`src/rtl/commit_unit.sv`:
```
// Retirement stage at the ROB head: commits register results and drives store writes to data memory.
// Latency: register path 1 cycle; stores take 3+ cycles (capture, request until ack or timeout, done pulse).
// Backpressure: register path always accepts; the store path holds the ROB head until store_read_out pulses.
module commit_unit #(
  parameter int ROB_SIZE = 8,
  parameter int TIMEOUT  = 255
) (
  input  logic                        clk_in,
  input  logic                        rst_in,
  input  logic [$clog2(ROB_SIZE)-1:0] rob_ix_in,
  input  logic [3:0]                  rob_itype_in,
  input  logic [31:0]                 rob_value_in,
  input  logic [31:0]                 rob_dest_in,
  input  logic                        rob_commit_in,
  input  logic                        rob_store_valid_in,
  output logic                        store_read_out,
  output logic                        rf_we_out,
  output logic [4:0]                  rf_addr_out,
  output logic [31:0]                 rf_data_out,
  output logic [$clog2(ROB_SIZE)-1:0] rf_rob_ix_out,
  output logic                        mem_req_out,
  output logic [31:0]                 mem_addr_out,
  output logic [31:0]                 mem_wdata_out,
  input  logic                        mem_ack_in,
  output logic                        err_out,
  output logic [31:0]                 commit_count_out,
  output logic [31:0]                 store_count_out
);

  localparam int IX_W = $clog2(ROB_SIZE);
  // Wide enough to hold the value TIMEOUT itself; never narrower than one bit.
  localparam int WC_W = (TIMEOUT > 0) ? $clog2(TIMEOUT + 1) : 1;

  typedef enum logic [1:0] {
    IDLE  = 2'd0,
    WRITE = 2'd1,
    DONE  = 2'd2
  } state_t;

  // Store captured from the ROB head while the memory handshake runs.
  typedef struct packed {
    logic [31:0]     addr;
    logic [31:0]     data;
    logic [IX_W-1:0] ix;
  } store_t;

  state_t          state_q, state_d;
  store_t          st_q;
  logic [WC_W-1:0] wait_q, wait_d;
  logic            capture;
  logic            set_err;
  logic            err_q;
  logic [31:0]     commit_count_q;
  logic [31:0]     store_count_q;

  // The instruction type is implied by which valid the ROB raises, and the
  // store tag is kept only so it is visible on the latched entry when debugging.
  logic unused_sig;
  assign unused_sig = ^{rob_itype_in, st_q.ix};

  // Store FSM next state, wait counter and handshake outputs.
  always_comb begin
    state_d        = state_q;
    wait_d         = wait_q;
    capture        = 1'b0;
    set_err        = 1'b0;
    mem_req_out    = 1'b0;
    store_read_out = 1'b0;
    unique case (state_q)
      IDLE: begin
        if (rob_store_valid_in) begin
          capture = 1'b1;
          wait_d  = '0;
          state_d = WRITE;
        end
      end
      WRITE: begin
        mem_req_out = 1'b1;
        // An ack arriving in the same cycle the counter expires still wins.
        if (mem_ack_in) begin
          state_d = DONE;
        end else if (wait_q == WC_W'(TIMEOUT)) begin
          // Drop the store but still retire it so the ROB cannot deadlock.
          set_err = 1'b1;
          state_d = DONE;
        end else begin
          wait_d = wait_q + WC_W'(1);
        end
      end
      DONE: begin
        store_read_out = 1'b1;
        state_d        = IDLE;
      end
      default: begin
        state_d = IDLE;
      end
    endcase
  end

  // Store FSM state and wait counter registers.
  always_ff @(posedge clk_in) begin
    if (rst_in) begin
      state_q <= IDLE;
      wait_q  <= '0;
    end else begin
      state_q <= state_d;
      wait_q  <= wait_d;
    end
  end

  // Latch the store entry on capture; the memory bus is driven from this copy
  // so address and data stay stable for the whole request.
  always_ff @(posedge clk_in) begin
    if (rst_in) begin
      st_q <= '0;
    end else if (capture) begin
      st_q <= '{addr: rob_dest_in, data: rob_value_in, ix: rob_ix_in};
    end
  end

  assign mem_addr_out  = st_q.addr;
  assign mem_wdata_out = st_q.data;

  // Sticky store-timeout flag.
  always_ff @(posedge clk_in) begin
    if (rst_in) begin
      err_q <= 1'b0;
    end else if (set_err) begin
      err_q <= 1'b1;
    end
  end

  assign err_out = err_q;

  // Register-file write port: one-cycle registered copy of the committing entry.
  // Writes to x0 are suppressed by dropping the enable only.
  always_ff @(posedge clk_in) begin
    if (rst_in) begin
      rf_we_out     <= 1'b0;
      rf_addr_out   <= '0;
      rf_data_out   <= '0;
      rf_rob_ix_out <= '0;
    end else begin
      rf_we_out <= rob_commit_in && (rob_dest_in[4:0] != 5'd0);
      if (rob_commit_in) begin
        rf_addr_out   <= rob_dest_in[4:0];
        rf_data_out   <= rob_value_in;
        rf_rob_ix_out <= rob_ix_in;
      end
    end
  end

  // Retirement counters; a register commit and a store retire in the same
  // cycle both count.
  always_ff @(posedge clk_in) begin
    if (rst_in) begin
      commit_count_q <= '0;
      store_count_q  <= '0;
    end else begin
      commit_count_q <= commit_count_q + 32'(rob_commit_in) + 32'(store_read_out);
      store_count_q  <= store_count_q + 32'(store_read_out);
    end
  end

  assign commit_count_out = commit_count_q;
  assign store_count_out  = store_count_q;

endmodule
```
`config.mk`:
```
export PLATFORM = asap7
export DESIGN_NAME = commit_unit
export DESIGN_NICKNAME = d
export VERILOG_FILES = /design/src/rtl/commit_unit.sv
export SDC_FILE = /design/constraint.sdc
export NUM_CORES = 1
export LEC_CHECK = 0
export BUFFER_PORTS_ARGS = -buffer_cell BUFx2_ASAP7_75t_R
export CORE_MARGIN = 2
export CORE_UTILIZATION = 58
export CORNER = TC
export CTS_CLUSTER_SIZE = 40
export DETAILED_ROUTE_END_ITERATION = 10
export PLACE_DENSITY_LB_ADDON = 0.3
export SLEW_MARGIN = 20
export SYNTH_ARGS = -nofsm -noshare
export SYNTH_HDL_FRONTEND = slang
export SYNTH_SLANG_ARGS = --single-unit
```
`constraint.sdc`:
```
# times in ps, capacitances in fF
create_clock -name clk_in -period 726 [get_ports clk_in]
set_input_delay 72.6 -clock clk_in [delete_from_list [all_inputs] [get_ports clk_in]]
set_output_delay 72.6 -clock clk_in [all_outputs]
set_load 5 [all_outputs]
```
* After elaboration in Yosys (flattened, before gate mapping)
Index checks and enable logic that the tools add are counted.
** Operators by class
- Add/subtract/negate cells :: 4
- Eq/ne operators :: 7
- Muxes and demuxes :: 15
- Reductions and logical operators :: 6
** Operator list (number)
- $add 32x1->32 :: 3
- $mux 8 :: 3
- $pmux 8 s2 :: 1
- $add 8x1->8 const B :: 1
- $eq 8x8->1 const B :: 1
- $mux 1 :: 7
- $mux 2 :: 3
- $ne 2x2->1 const B :: 3
- $reduce_bool 5->1 :: 1
- $pmux 2 s2 :: 1
- $reduce_and 4->1 :: 1
- $ne 3x3->1 const B :: 1
- $eq 2x1->1 const B :: 1
- $eq 2x2->1 const B :: 1
- $logic_not 2->1 :: 1
- $reduce_and 2->1 :: 1
- $reduce_bool 2->1 :: 1
- $logic_and 1x1->1 :: 1
** Storage, ports and cells
- Register bits after elaboration :: 180
- Input bits :: 76
- Output and inout bits :: 172
- Logic and storage cells :: 43

* Longest topological paths before layout
Gate-level depths: netlist of run 1.
- Depth in word-level cells :: 4
- Depth in mapped cells :: 9
- Mapped depth without buffers :: 8

* Worst setup path after synthesis of run 1
OpenSTA, ideal clock, no wires.
- Path kind :: register to register
- From :: reg state_q[1]
- To :: reg commit_count_q[19] (netlist: commit_count_out[19])
- Library setup time :: 20.9 ps
- Arrival time :: 361.4 ps
- Required time :: 705.1 ps
- Path slack :: 343.7 ps
- Cell stages (with the launch flop) :: 10
- Buffers on the path :: 1
- Clock period less this slack :: 382.3 ps
- Cell sequence :: DFFHQNx1 INVx1 AND2x2 FAx1 OR3x1 OR3x1 OR4x1 BUFx3 OR3x1 AOI21x1
** Between the ends
- Longest elaborated chain between the ends :: 3
** Ends and longest elaborated chain
- start: declaration :: line 47 : state_t state_q, state_d;
- start signal: assignment :: line 106 : state_q <= state_d;
- $eq 2x2->1 :: line 69 : unique case (state_q)
- $mux 1 :: line 69
- named net store_read_out :: line 16 : output logic store_read_out,
- $add 32x1->32 :: line 160 : commit_count_q <= commit_count_q + 32'(rob_commit_in) + 32'(store_read_out);
- end signal: assignment :: line 160
- end: declaration :: line 53 : logic [31:0] commit_count_q;
The timed path passes the listed nets, and every way through them passes these cells.
A chain may end at the register's enable or synchronous reset.

* Worst setup path in the final report of run 1
- From :: reg state_q[1]
- To :: reg commit_count_q[21] (netlist: commit_count_out[21])
** Between the ends
- Longest elaborated chain between the ends :: 3
** Ends and longest elaborated chain (line)
- $eq 2x2->1 :: 69
- $mux 1 :: 69
- $add 32x1->32 :: 160
Every way passes these cells.

==> results of run 1 <==
metal layers:
layer	up-vias	track usage [%]	routed length [um]
M3	530	15.4	1020
M1	3312	-	-
M2	4153	19.7	913
M4	155	4.49	312
M7	-	0	0
M5	0	3.79	164
M6	0	0	0
cell type report:
cell class	instances	share of cell area, %
tap	102	2.16
multi-input combinational	451	33.8
inverter	224	7.14
clock buffer	21	3.08
clock inverter	11	1.08
timing repair buffer	252	14.7
sequential	180	38.1
cells by family (layout without fill, tap and decap cells):
| kind of cell | Yosys count | in the layout |
|---|---|---|
| buf+inv | 274 | 508 |
| simple gates | 266 | 266 |
| flops | 180 | 180 |
| compound gates | 159 | 159 |
| xor+xnor | 25 | 25 |
| fa+ha+maj | 1 | 1 |
synthesized netlist by cell type (all sizes together), types with 3 or more instances:
master and instances:
AND2 27, AND3 30, AO21 8, AO32 4, AOI21 13, BUF 50, DFFHQN 180, INV 224
NAND2 115, NOR2 6, OA21 3, OA211 107, OAI21 23, OR2 10, OR3 42, OR4 28
OR5 6, XNOR2 24
where the power goes:
part           internal (mW)  leakage [nW]  total (mW)  switching, mW
Clock                  0.129          7.62       0.246          0.117
Sequential             0.313          40.2       0.322        0.00912
Combinational         0.0475          78.7       0.114         0.0660
path summary, 6_finish.rpt:
kind | from | to | cells after the start | slack [ps]
min | rob_dest_in[22] | mem_addr_out[22] | 2 | 18
min reg2reg | err_out | err_out | 1 | 56
max | state_q[1] | commit_count_out[21] | 8 | 296
max reg2reg | state_q[1] | commit_count_out[21] | 8 | 296
through the flow:
step	area, sq um	hold slack (ps)	setup WS [ps]	util (%)
4_1_cts	136	15.9	298	71.0
5_1_grt	138	13.0	282	72.2
3_3_place_gp	130	53.6	299	68.0
6_report	138	18.5	296	72.2
2_1_floorplan	113	51.8	344	-
3_5_place_dp	130	55.5	298	68.0
worst max-delay path, delay by kind of cell (launching register included):
family / cells / cell delay [ps]
AND/OR/NAND/NOR: 5 / 273
adder cells (fa/ha/maj): 1 / 32
AO/OA/AOI/OAI: 1 / 14
flip-flops: 1 / 65
buffers and inverters: 1 / 29
registers in the layout, indices dropped and copies added (netlist names):
register          cells
commit_count_out     32
mem_addr_out         32
mem_wdata_out        32
rf_data_out          32
store_count_out      32
wait_q                8
rf_addr_out           5
rf_rob_ix_out         3
state_q               2
err_out               1
rf_we_out             1
==> results.toml, run 1 <==
[cts]
numCtsBuffers = 17
cts_tree = "built"
clockBufferDepth = 2
cts_setup_buffers = 0
cts-resized-gates = 0
clock-root-buffer = "BUFx4"
hold_buffers = 0
clk_pin_slew_ps = 19
insertion_delay_ps = 85
htreeDepth = 4
cts_sinks = 180

[routing]
avgViaCountPerCell = 6.57
dr_total_vias = 8150
ant_nets = 0
drt_first_pass_iters = 4
drc = 0
wl_per_cell_um = 1.94
drt_iter0_drc = 228
drt-total-wl_um = 2410

[timing]
finClkSkew_ps = 5.66
final_hold_viol_count = 0
rsz0062_at_grt = "false"
slew_headroom_pct = 48.3
fmax_mhz = 2330
fin_crit_ps = 430
tightestPinTransition_ps = 165
setup_tns_ps = 0
period_share_pct = 59.2
setup_viol = 0
finalMaxSlewViolations = 0

[layout]
layout_commonest_cell = "BUFx2"
final_cell_mix = "BUFx2, INVx1, DFFHQNx1, NAND2x1, OA211x2"
diodes = 0
fillers = 975
synthToLayoutAreaGrowth_pct = 22.3
drive_above_1_share_pct = 40.4
multi_input_area_sq_um = 46.6
stdcell_count = 1241
nNetsFinal = 1203
seq_area_sq_um = 52.5

[worst_setup_path]
cpMostUsedCell = "OR3x1"
path_cells = "INVx1 -> AND2x2 -> FAx1 -> OR3x1 -> OR3x1 -> OR4x1 -> OR3x1 -> AOI21x1"
max_stage_delay_ps = 78
crit_path_start_kind = "flop"
slowest_stage = "OR4x1"
worst_ep_required_time_ps = 796
crit_arrival_ps = 500
criticalPathCategory = "flop to flop"
endpoint_kind = "flop"
critPathMaxFanout = 13

[power]
power.density_nw_per_um2 = 4940
power_uw = 681
vdd.ir_drop.worst_mv = 1.76
p_leak_nw = 127

[synth]
synth_comb_area_leader = "simple AND/OR/NAND/NOR gates"
syn_area_per_cell_sq_um = 0.125
syn_nets = 982
synth_warnings = 1
netlist_instances = 905
ys_seq_elements = 180
synth_cell_types = 30
synth_compound_area_share_pct = 16.2
synth_area_leader_cell = "DFFHQNx1"
synth_simple_gate_area_share_pct = 21.3
ys_seq_area_share_pct = 46.5
synth_top_area_share_pct = 46.5
synth_async_sr_flop_share_pct = 0
synth_adder_area_share_pct = 0.181
syn_area_sq_um = 113
synthFlopType = "DFFHQNx1"
synth.area.top_cells = "DFFHQNx1, OA211x2, NAND2x1, INVx1, OR3x1"
synth_xor_area_share_pct = 3.59

[floorplan]
dieWidth_um = 17.9
dieArea_sq_um = 322
std_cell_rows = 51
io_pins = 248
core_sq_um = 191
die_h_um = 17.9
start_util_pct = 59.0

[grt]
grt_first_pass_wirelength_um = 3680
grt_pass1_vias = 7357
overflow = 0
grt_use_total_pct = 8.77
grt_start_max_net_pins = 132

[min_path]
hp-class = "input port to flop"

[placement]
dpl.cell_count = 1203
portBuffers = 243
gp_congestion = 0.549
dp_hpwl_um = 1750

[flow_run]
cap_violations = 0

[status]
status = "finished, final reports clean"
(Power assumes the default switching activity.)
==> run 2, diff against run 1 <==
Settings changed: CORE_UTILIZATION 58 to 53.
Clock period 726 ps to 450 ps, I/O delays scaled along.
==> results.toml, run 2 (same netlist as run 1, synthesis figures left out) <==
[grt]
grt_use_total_pct = 8.51
grt_pass1_vias = 7637
overflow = 0
grt_start_max_net_pins = 82
grt_first_pass_wirelength_um = 3850

[routing]
route.m3.wl_um = 1080
wl_m4_um = 330
ant_nets = 0
drt_iter0_drc = 218
dr_total_vias = 8369
highest_layer = "M5"
wl_per_cell_um = 1.90
drc = 0
drt-total-wl_um = 2500
avgViaCountPerCell = 6.37
drt-m2-wl_um = 966
drt_first_pass_iters = 4

[worst_setup_path]
r2r_cells = 8
critPathMaxFanout = 9
endpoint_kind = "flop"
crit_path_start_kind = "flop"
worst_ep_required_time_ps = 519
cp-endpoint = "commit_count_out[21]"
criticalPathCategory = "flop to flop"
crit_arrival_ps = 481
cp-startpoint = "state_q[1]"
r2r-end = "commit_count_out[21]"
r2r-start = "state_q[1]"
rrSetupSlack_ps = 39

[cts]
clock-root-buffer = "BUFx4"
cts_sinks = 180
insertion_delay_ps = 85
clockBufferDepth = 2
numCtsBuffers = 17
htreeDepth = 4
cts_setup_buffers = 0
cts_tree = "built"
clk_pin_slew_ps = 19

[floorplan]
start_util_pct = 54.3
dieWidth_um = 18.6
io_pins = 248
std_cell_rows = 53
core_sq_um = 208
die_h_um = 18.6
dieArea_sq_um = 346

[layout]
final_cell_mix = "BUFx2, INVx1, DFFHQNx1, NAND2x1, OA211x2"
diodes = 0
seq_area_sq_um = 52.5
nNetsFinal = 1272
multi_input_area_sq_um = 46.6
drive_above_1_share_pct = 43.7
layout_commonest_cell = "BUFx2"
synthToLayoutAreaGrowth_pct = 26.1
fillers = 1056

[timing]
setup_tns_ps = 0
fin_crit_ps = 411
finalMaxSlewViolations = 0
tightestPinTransition_ps = 180
slew_headroom_pct = 43.7
period_share_pct = 91.4
fmax_mhz = 2430
setup_viol = 0
rsz0062_at_grt = "false"
finClkSkew_ps = 5.81
final_hold_viol_count = 0

[power]
power.density_nw_per_um2 = 7870
p_comb_share_pct = 17.0
p_clk_share_pct = 36.7
vdd.ir_drop.worst_mv = 3.28
swShare_pct = 27.8
power_mw = 1.12
p_int_uw = 808
power_switching_uw = 311
p_leak_nw = 130
pwr-share-seq_pct = 46.4

[placement]
gp_congestion = 0.562
dp_hpwl_um = 1830
portBuffers = 243

[min_path]
hp-class = "input port to flop"

[flow_run]
cap_violations = 0

[status]
status = "finished, final reports clean"
## run 2: cell types whose count changed in the layout (fill, tap and decap cells not counted), moves of 2 or more
cell | before | now
BUFx2 | 243 | 310
BUFx4f | 2 | 0
BUFx3 | 1 | 7
BUFx16f | 4 | 2
## run 2: timing repair
item / CTS / global route
hold buffers: 66 / 0
gates resized for setup: 0 / 0
endpoints found under the hold margin: 68 / 0
## run 2: final cells by class
type / instances / area share, %
Clock buffer: 21 / 3.18
Clock inverter: 10 / 0.995
Inverter: 224 / 6.92
Multi-Input combinational cell: 451 / 32.8
Sequential cell: 180 / 36.9
Tap cell: 106 / 2.17
Timing Repair Buffer: 321 / 17.0
## run 2: worst min-delay path by stage
stage                         start  cells after the start          endpoint
finish              rob_dest_in[18]                      3  mem_addr_out[18]
global route        rob_dest_in[18]                      3  mem_addr_out[18]
CTS                 rob_dest_in[22]                      3  mem_addr_out[22]
detailed placement          err_out                      1           err_out
global placement            err_out                      1           err_out
floorplan                   err_out                      1           err_out
## run 2: stage by stage
| stage | std cells | instance area (sq um) | hold WS (ps) | setup WS (ps) | utilization (%) |
|---|---|---|---|---|---|
| after global routing | 1313 | 142 | 2.16 | 20.7 | 68.4 |
| final | 1313 | 142 | 8.01 | 38.7 | 68.4 |
| after global placement | 1214 | 131 | 53.3 | 42.8 | 62.9 |
| after floorplan | 905 | 113 | 51.8 | 67.7 | - |
| after CTS | 1311 | 142 | 5.81 | 38.9 | 68.1 |
| after detailed placement | 1214 | 131 | 53.9 | 39.1 | 62.9 |
## run 2: power by group through the flow
stage / Clock (mW) / Sequential (mW) / Combinational (mW)
2_1_floorplan: 0 / 0.534 / 0.131
3_3_place_gp: 0 / 0.535 / 0.177
3_5_place_dp: 0 / 0.535 / 0.179
4_1_cts: 0.415 / 0.520 / 0.190
5_1_grt: 0.428 / 0.520 / 0.199
6_report: 0.410 / 0.519 / 0.190
## run 2: per-layer routing
| layer | track usage [%] | vias up |
|---|---|---|
| M1 | - | 3449 |
| M7 | 0 | - |
| M2 | 19.0 | 4300 |
| M3 | 15.5 | 487 |
| M4 | 4.60 | 133 |
| M5 | 2.77 | 0 |
| M6 | 0 | 0 |
## run 2: worst max-delay path, cell delays in order, from the launching register on
cell      delay [ps]
DFFHQNx1          65
INVx1             30
AND2x2            31
FAx1              32
OR3x1             51
OR3x1             57
OR4x1             73
OR3x1             43
AOI21x1           14
==> run 3, diff against run 2 <==
Settings changed: ABC_AREA set to 1, CORE_UTILIZATION 53 to 54, PLACE_DENSITY set to 0.82, PLACE_DENSITY_LB_ADDON 0.3 to not set.
Clock period 450 ps to 415 ps, I/O delays scaled along.
==> results.toml, run 3 <==
[grt]
grt_use_total_pct = 10.1
grt_pass1_vias = 9428
overflow = 0
grt_start_max_net_pins = 64
grt_first_pass_wirelength_um = 4820

[synth]
synthFlopType = "DFFHQNx1"
synth.most_common_cell = "INVx1"
synth.area.top_cells = "DFFHQNx1, OA21x2, INVx1, NOR2x1, NAND3x1"
synth_area_leader_cell = "DFFHQNx1"
syn_area_per_cell_sq_um = 0.123
syn_area_sq_um = 124
synth_cell_types = 28
synth_top_area_share_pct = 42.3
synth_compound_area_share_pct = 24.5
synth_comb_area_leader = "compound AO/OA/AOI/OAI gates"
synth_commonest_cells = "INVx1, OA21x2, DFFHQNx1"
netlist_instances = 1009
synth_async_sr_flop_share_pct = 0
ys_seq_area_share_pct = 42.3
synth_simple_gate_area_share_pct = 20.8
synth_xor_area_share_pct = 1.42
synth_adder_area_share_pct = 0.164
syn_nets = 1086
synth_warnings = 1
ys_seq_elements = 180

[worst_setup_path]
rrSetupSlack_ps = 37
crit_path_start_kind = "flop"
criticalPathCategory = "flop to flop"
cpMostUsedCell = "NOR2x1"
endpoint_kind = "flop"
path_cells = "INVx4 -> NOR2x2 -> FAx1 -> INVx1 -> NAND2x2 -> NOR2x2 -> AND4x1 -> NAND2x1 -> NOR2x1 -> NOR2x1 -> NOR2x1"
slowest_stage = "DFFHQNx1"
max_stage_delay_ps = 72
worst_ep_required_time_ps = 487
critPathBufInv = 2
critPathMaxFanout = 7
crit_family = "simple AND/OR/NAND/NOR gates"
crit_arrival_ps = 449

[placement]
gp_congestion = 0.585
portBuffers = 243
dp_slack_ps = 34.0
place_area_sq_um = 143
dp_hpwl_um = 2220

[timing]
tightestPinTransition_ps = 175
setup_viol = 0
layout_setup_ws_ps = 37.2
setup_tns_ps = 0
final_hold_viol_count = 0
period_share_pct = 91.0
fin_crit_ps = 378
fmax_mhz = 2650
rsz0062_at_grt = "false"
slew_headroom_pct = 45.2
finalMaxSlewViolations = 0
finClkSkew_ps = 7.33

[cts]
numCtsBuffers = 17
insertion_delay_ps = 87
htreeDepth = 4
clock-root-buffer = "BUFx4"
hold_buffers = 133
clk_pin_slew_ps = 21
cts_sinks = 180
cts_tree = "built"
cts_setup_buffers = 0
cts-resized-gates = 0
clockBufferDepth = 2

[routing]
ant_nets = 0
dr_total_vias = 9762
drt-total-wl_um = 3110
drc = 0
drt_iter0_drc = 179
wl_per_cell_um = 2.08
drt_first_pass_iters = 4
avgViaCountPerCell = 6.53

[floorplan]
io_pins = 248
std_cell_rows = 55
start_util_pct = 55.5
core_sq_um = 224
dieWidth_um = 19.2
dieArea_sq_um = 367
die_h_um = 19.2

[min_path]
hp-class = "input port to flop"

[layout]
layout_commonest_cell = "BUFx2"
final_area_sq_um = 159
synthToLayoutAreaGrowth_pct = 28.3
final_cell_mix = "BUFx2, INVx1, OA21x2, DFFHQNx1, NOR2x1"
drive_above_1_share_pct = 50.1
fillers = 1096
diodes = 0
nNetsFinal = 1448

[flow_run]
cap_violations = 0

[status]
status = "finished, final reports clean"

[power]
p_leak_nw = 144
vdd.ir_drop.worst_mv = 3.43
power.density_nw_per_um2 = 7710
-- run 3: cell count changes after synthesis, sizes merged, moves of 30 or more --
cell   delta
OA21    +215
OA211   -102
NOR2     +77
NAND2    -68
OR3      -39
NAND3    +30
-- run 3: path summary, 6_finish.rpt --
| check | from | to | depth (start not counted) |
|---|---|---|---|
| max | state_q[0] | commit_count_out[25] | 11 |
| min | rob_dest_in[15] | mem_addr_out[15] | 4 |
| max reg2reg | state_q[0] | commit_count_out[25] | 11 |
| min reg2reg | commit_count_out[24] | commit_count_out[24] | 1 |
-- run 3: report_power, final --
| group | total, mW | switching, mW | internal, mW |
|---|---|---|---|
| Clock | 0.437 | 0.238 | 0.200 |
| Sequential | 0.554 | 0.00878 | 0.545 |
| Combinational | 0.236 | 0.132 | 0.104 |
-- run 3: stage by stage --
stage | power [mW] | instances | hold WS, ps | utilization, %
finish | 1.23 | 1494 | 9.25 | 71.2
global route | 1.25 | 1494 | 4.17 | 71.2
CTS | 1.23 | 1492 | 0.783 | 71.1
detailed placement | 0.786 | 1327 | 53.3 | 63.9
global placement | 0.784 | 1327 | 53.0 | 63.9
floorplan | 0.730 | 1009 | 51.4 | -
-- run 3: kinds of logic after synthesis --
| kind of cell | count (synthesis) |
|---|---|
| AO/OA/AOI/OAI | 293 |
| adder cells (fa/ha/maj) | 1 |
| XOR/XNOR | 11 |
| AND/OR/NAND/NOR | 251 |
| buffers and inverters | 273 |
| flip-flops | 180 |
-- run 3: final cells by class --
cell class | instances | area [sq um] | share of cell area [%]
clock buffer | 18 | 3.44 | 2.16
tap | 110 | 3.21 | 2.01
sequential | 180 | 52.5 | 33.0
timing repair buffer | 388 | 28.7 | 18.0
multi-input combinational | 556 | 58.2 | 36.6
clock inverter | 14 | 3.02 | 1.90
inverter | 228 | 10.2 | 6.41
-- run 3: layer usage --
metal  global-route usage, %  part of all wire (%)  vias up  routed length [um]
M1                         -                     -     3901                   -
M5                      2.51                   3.9        0                 123
M7                         0                     0        -                   0
M2                      19.8                    33     5055                1030
M3                      20.4                    48      656                1490
M4                      6.81                    15      150                 463
M6                         0                     0        0                   0
-- run 3: worst register-to-register path, stage by stage, from the launching register on --
cell	delay (ps)
DFFHQNx1	72
INVx4	18
NOR2x2	22
FAx1	32
INVx1	27
NAND2x2	16
NOR2x2	21
AND4x1	61
NAND2x1	35
NOR2x1	30
NOR2x1	17
NOR2x1	12
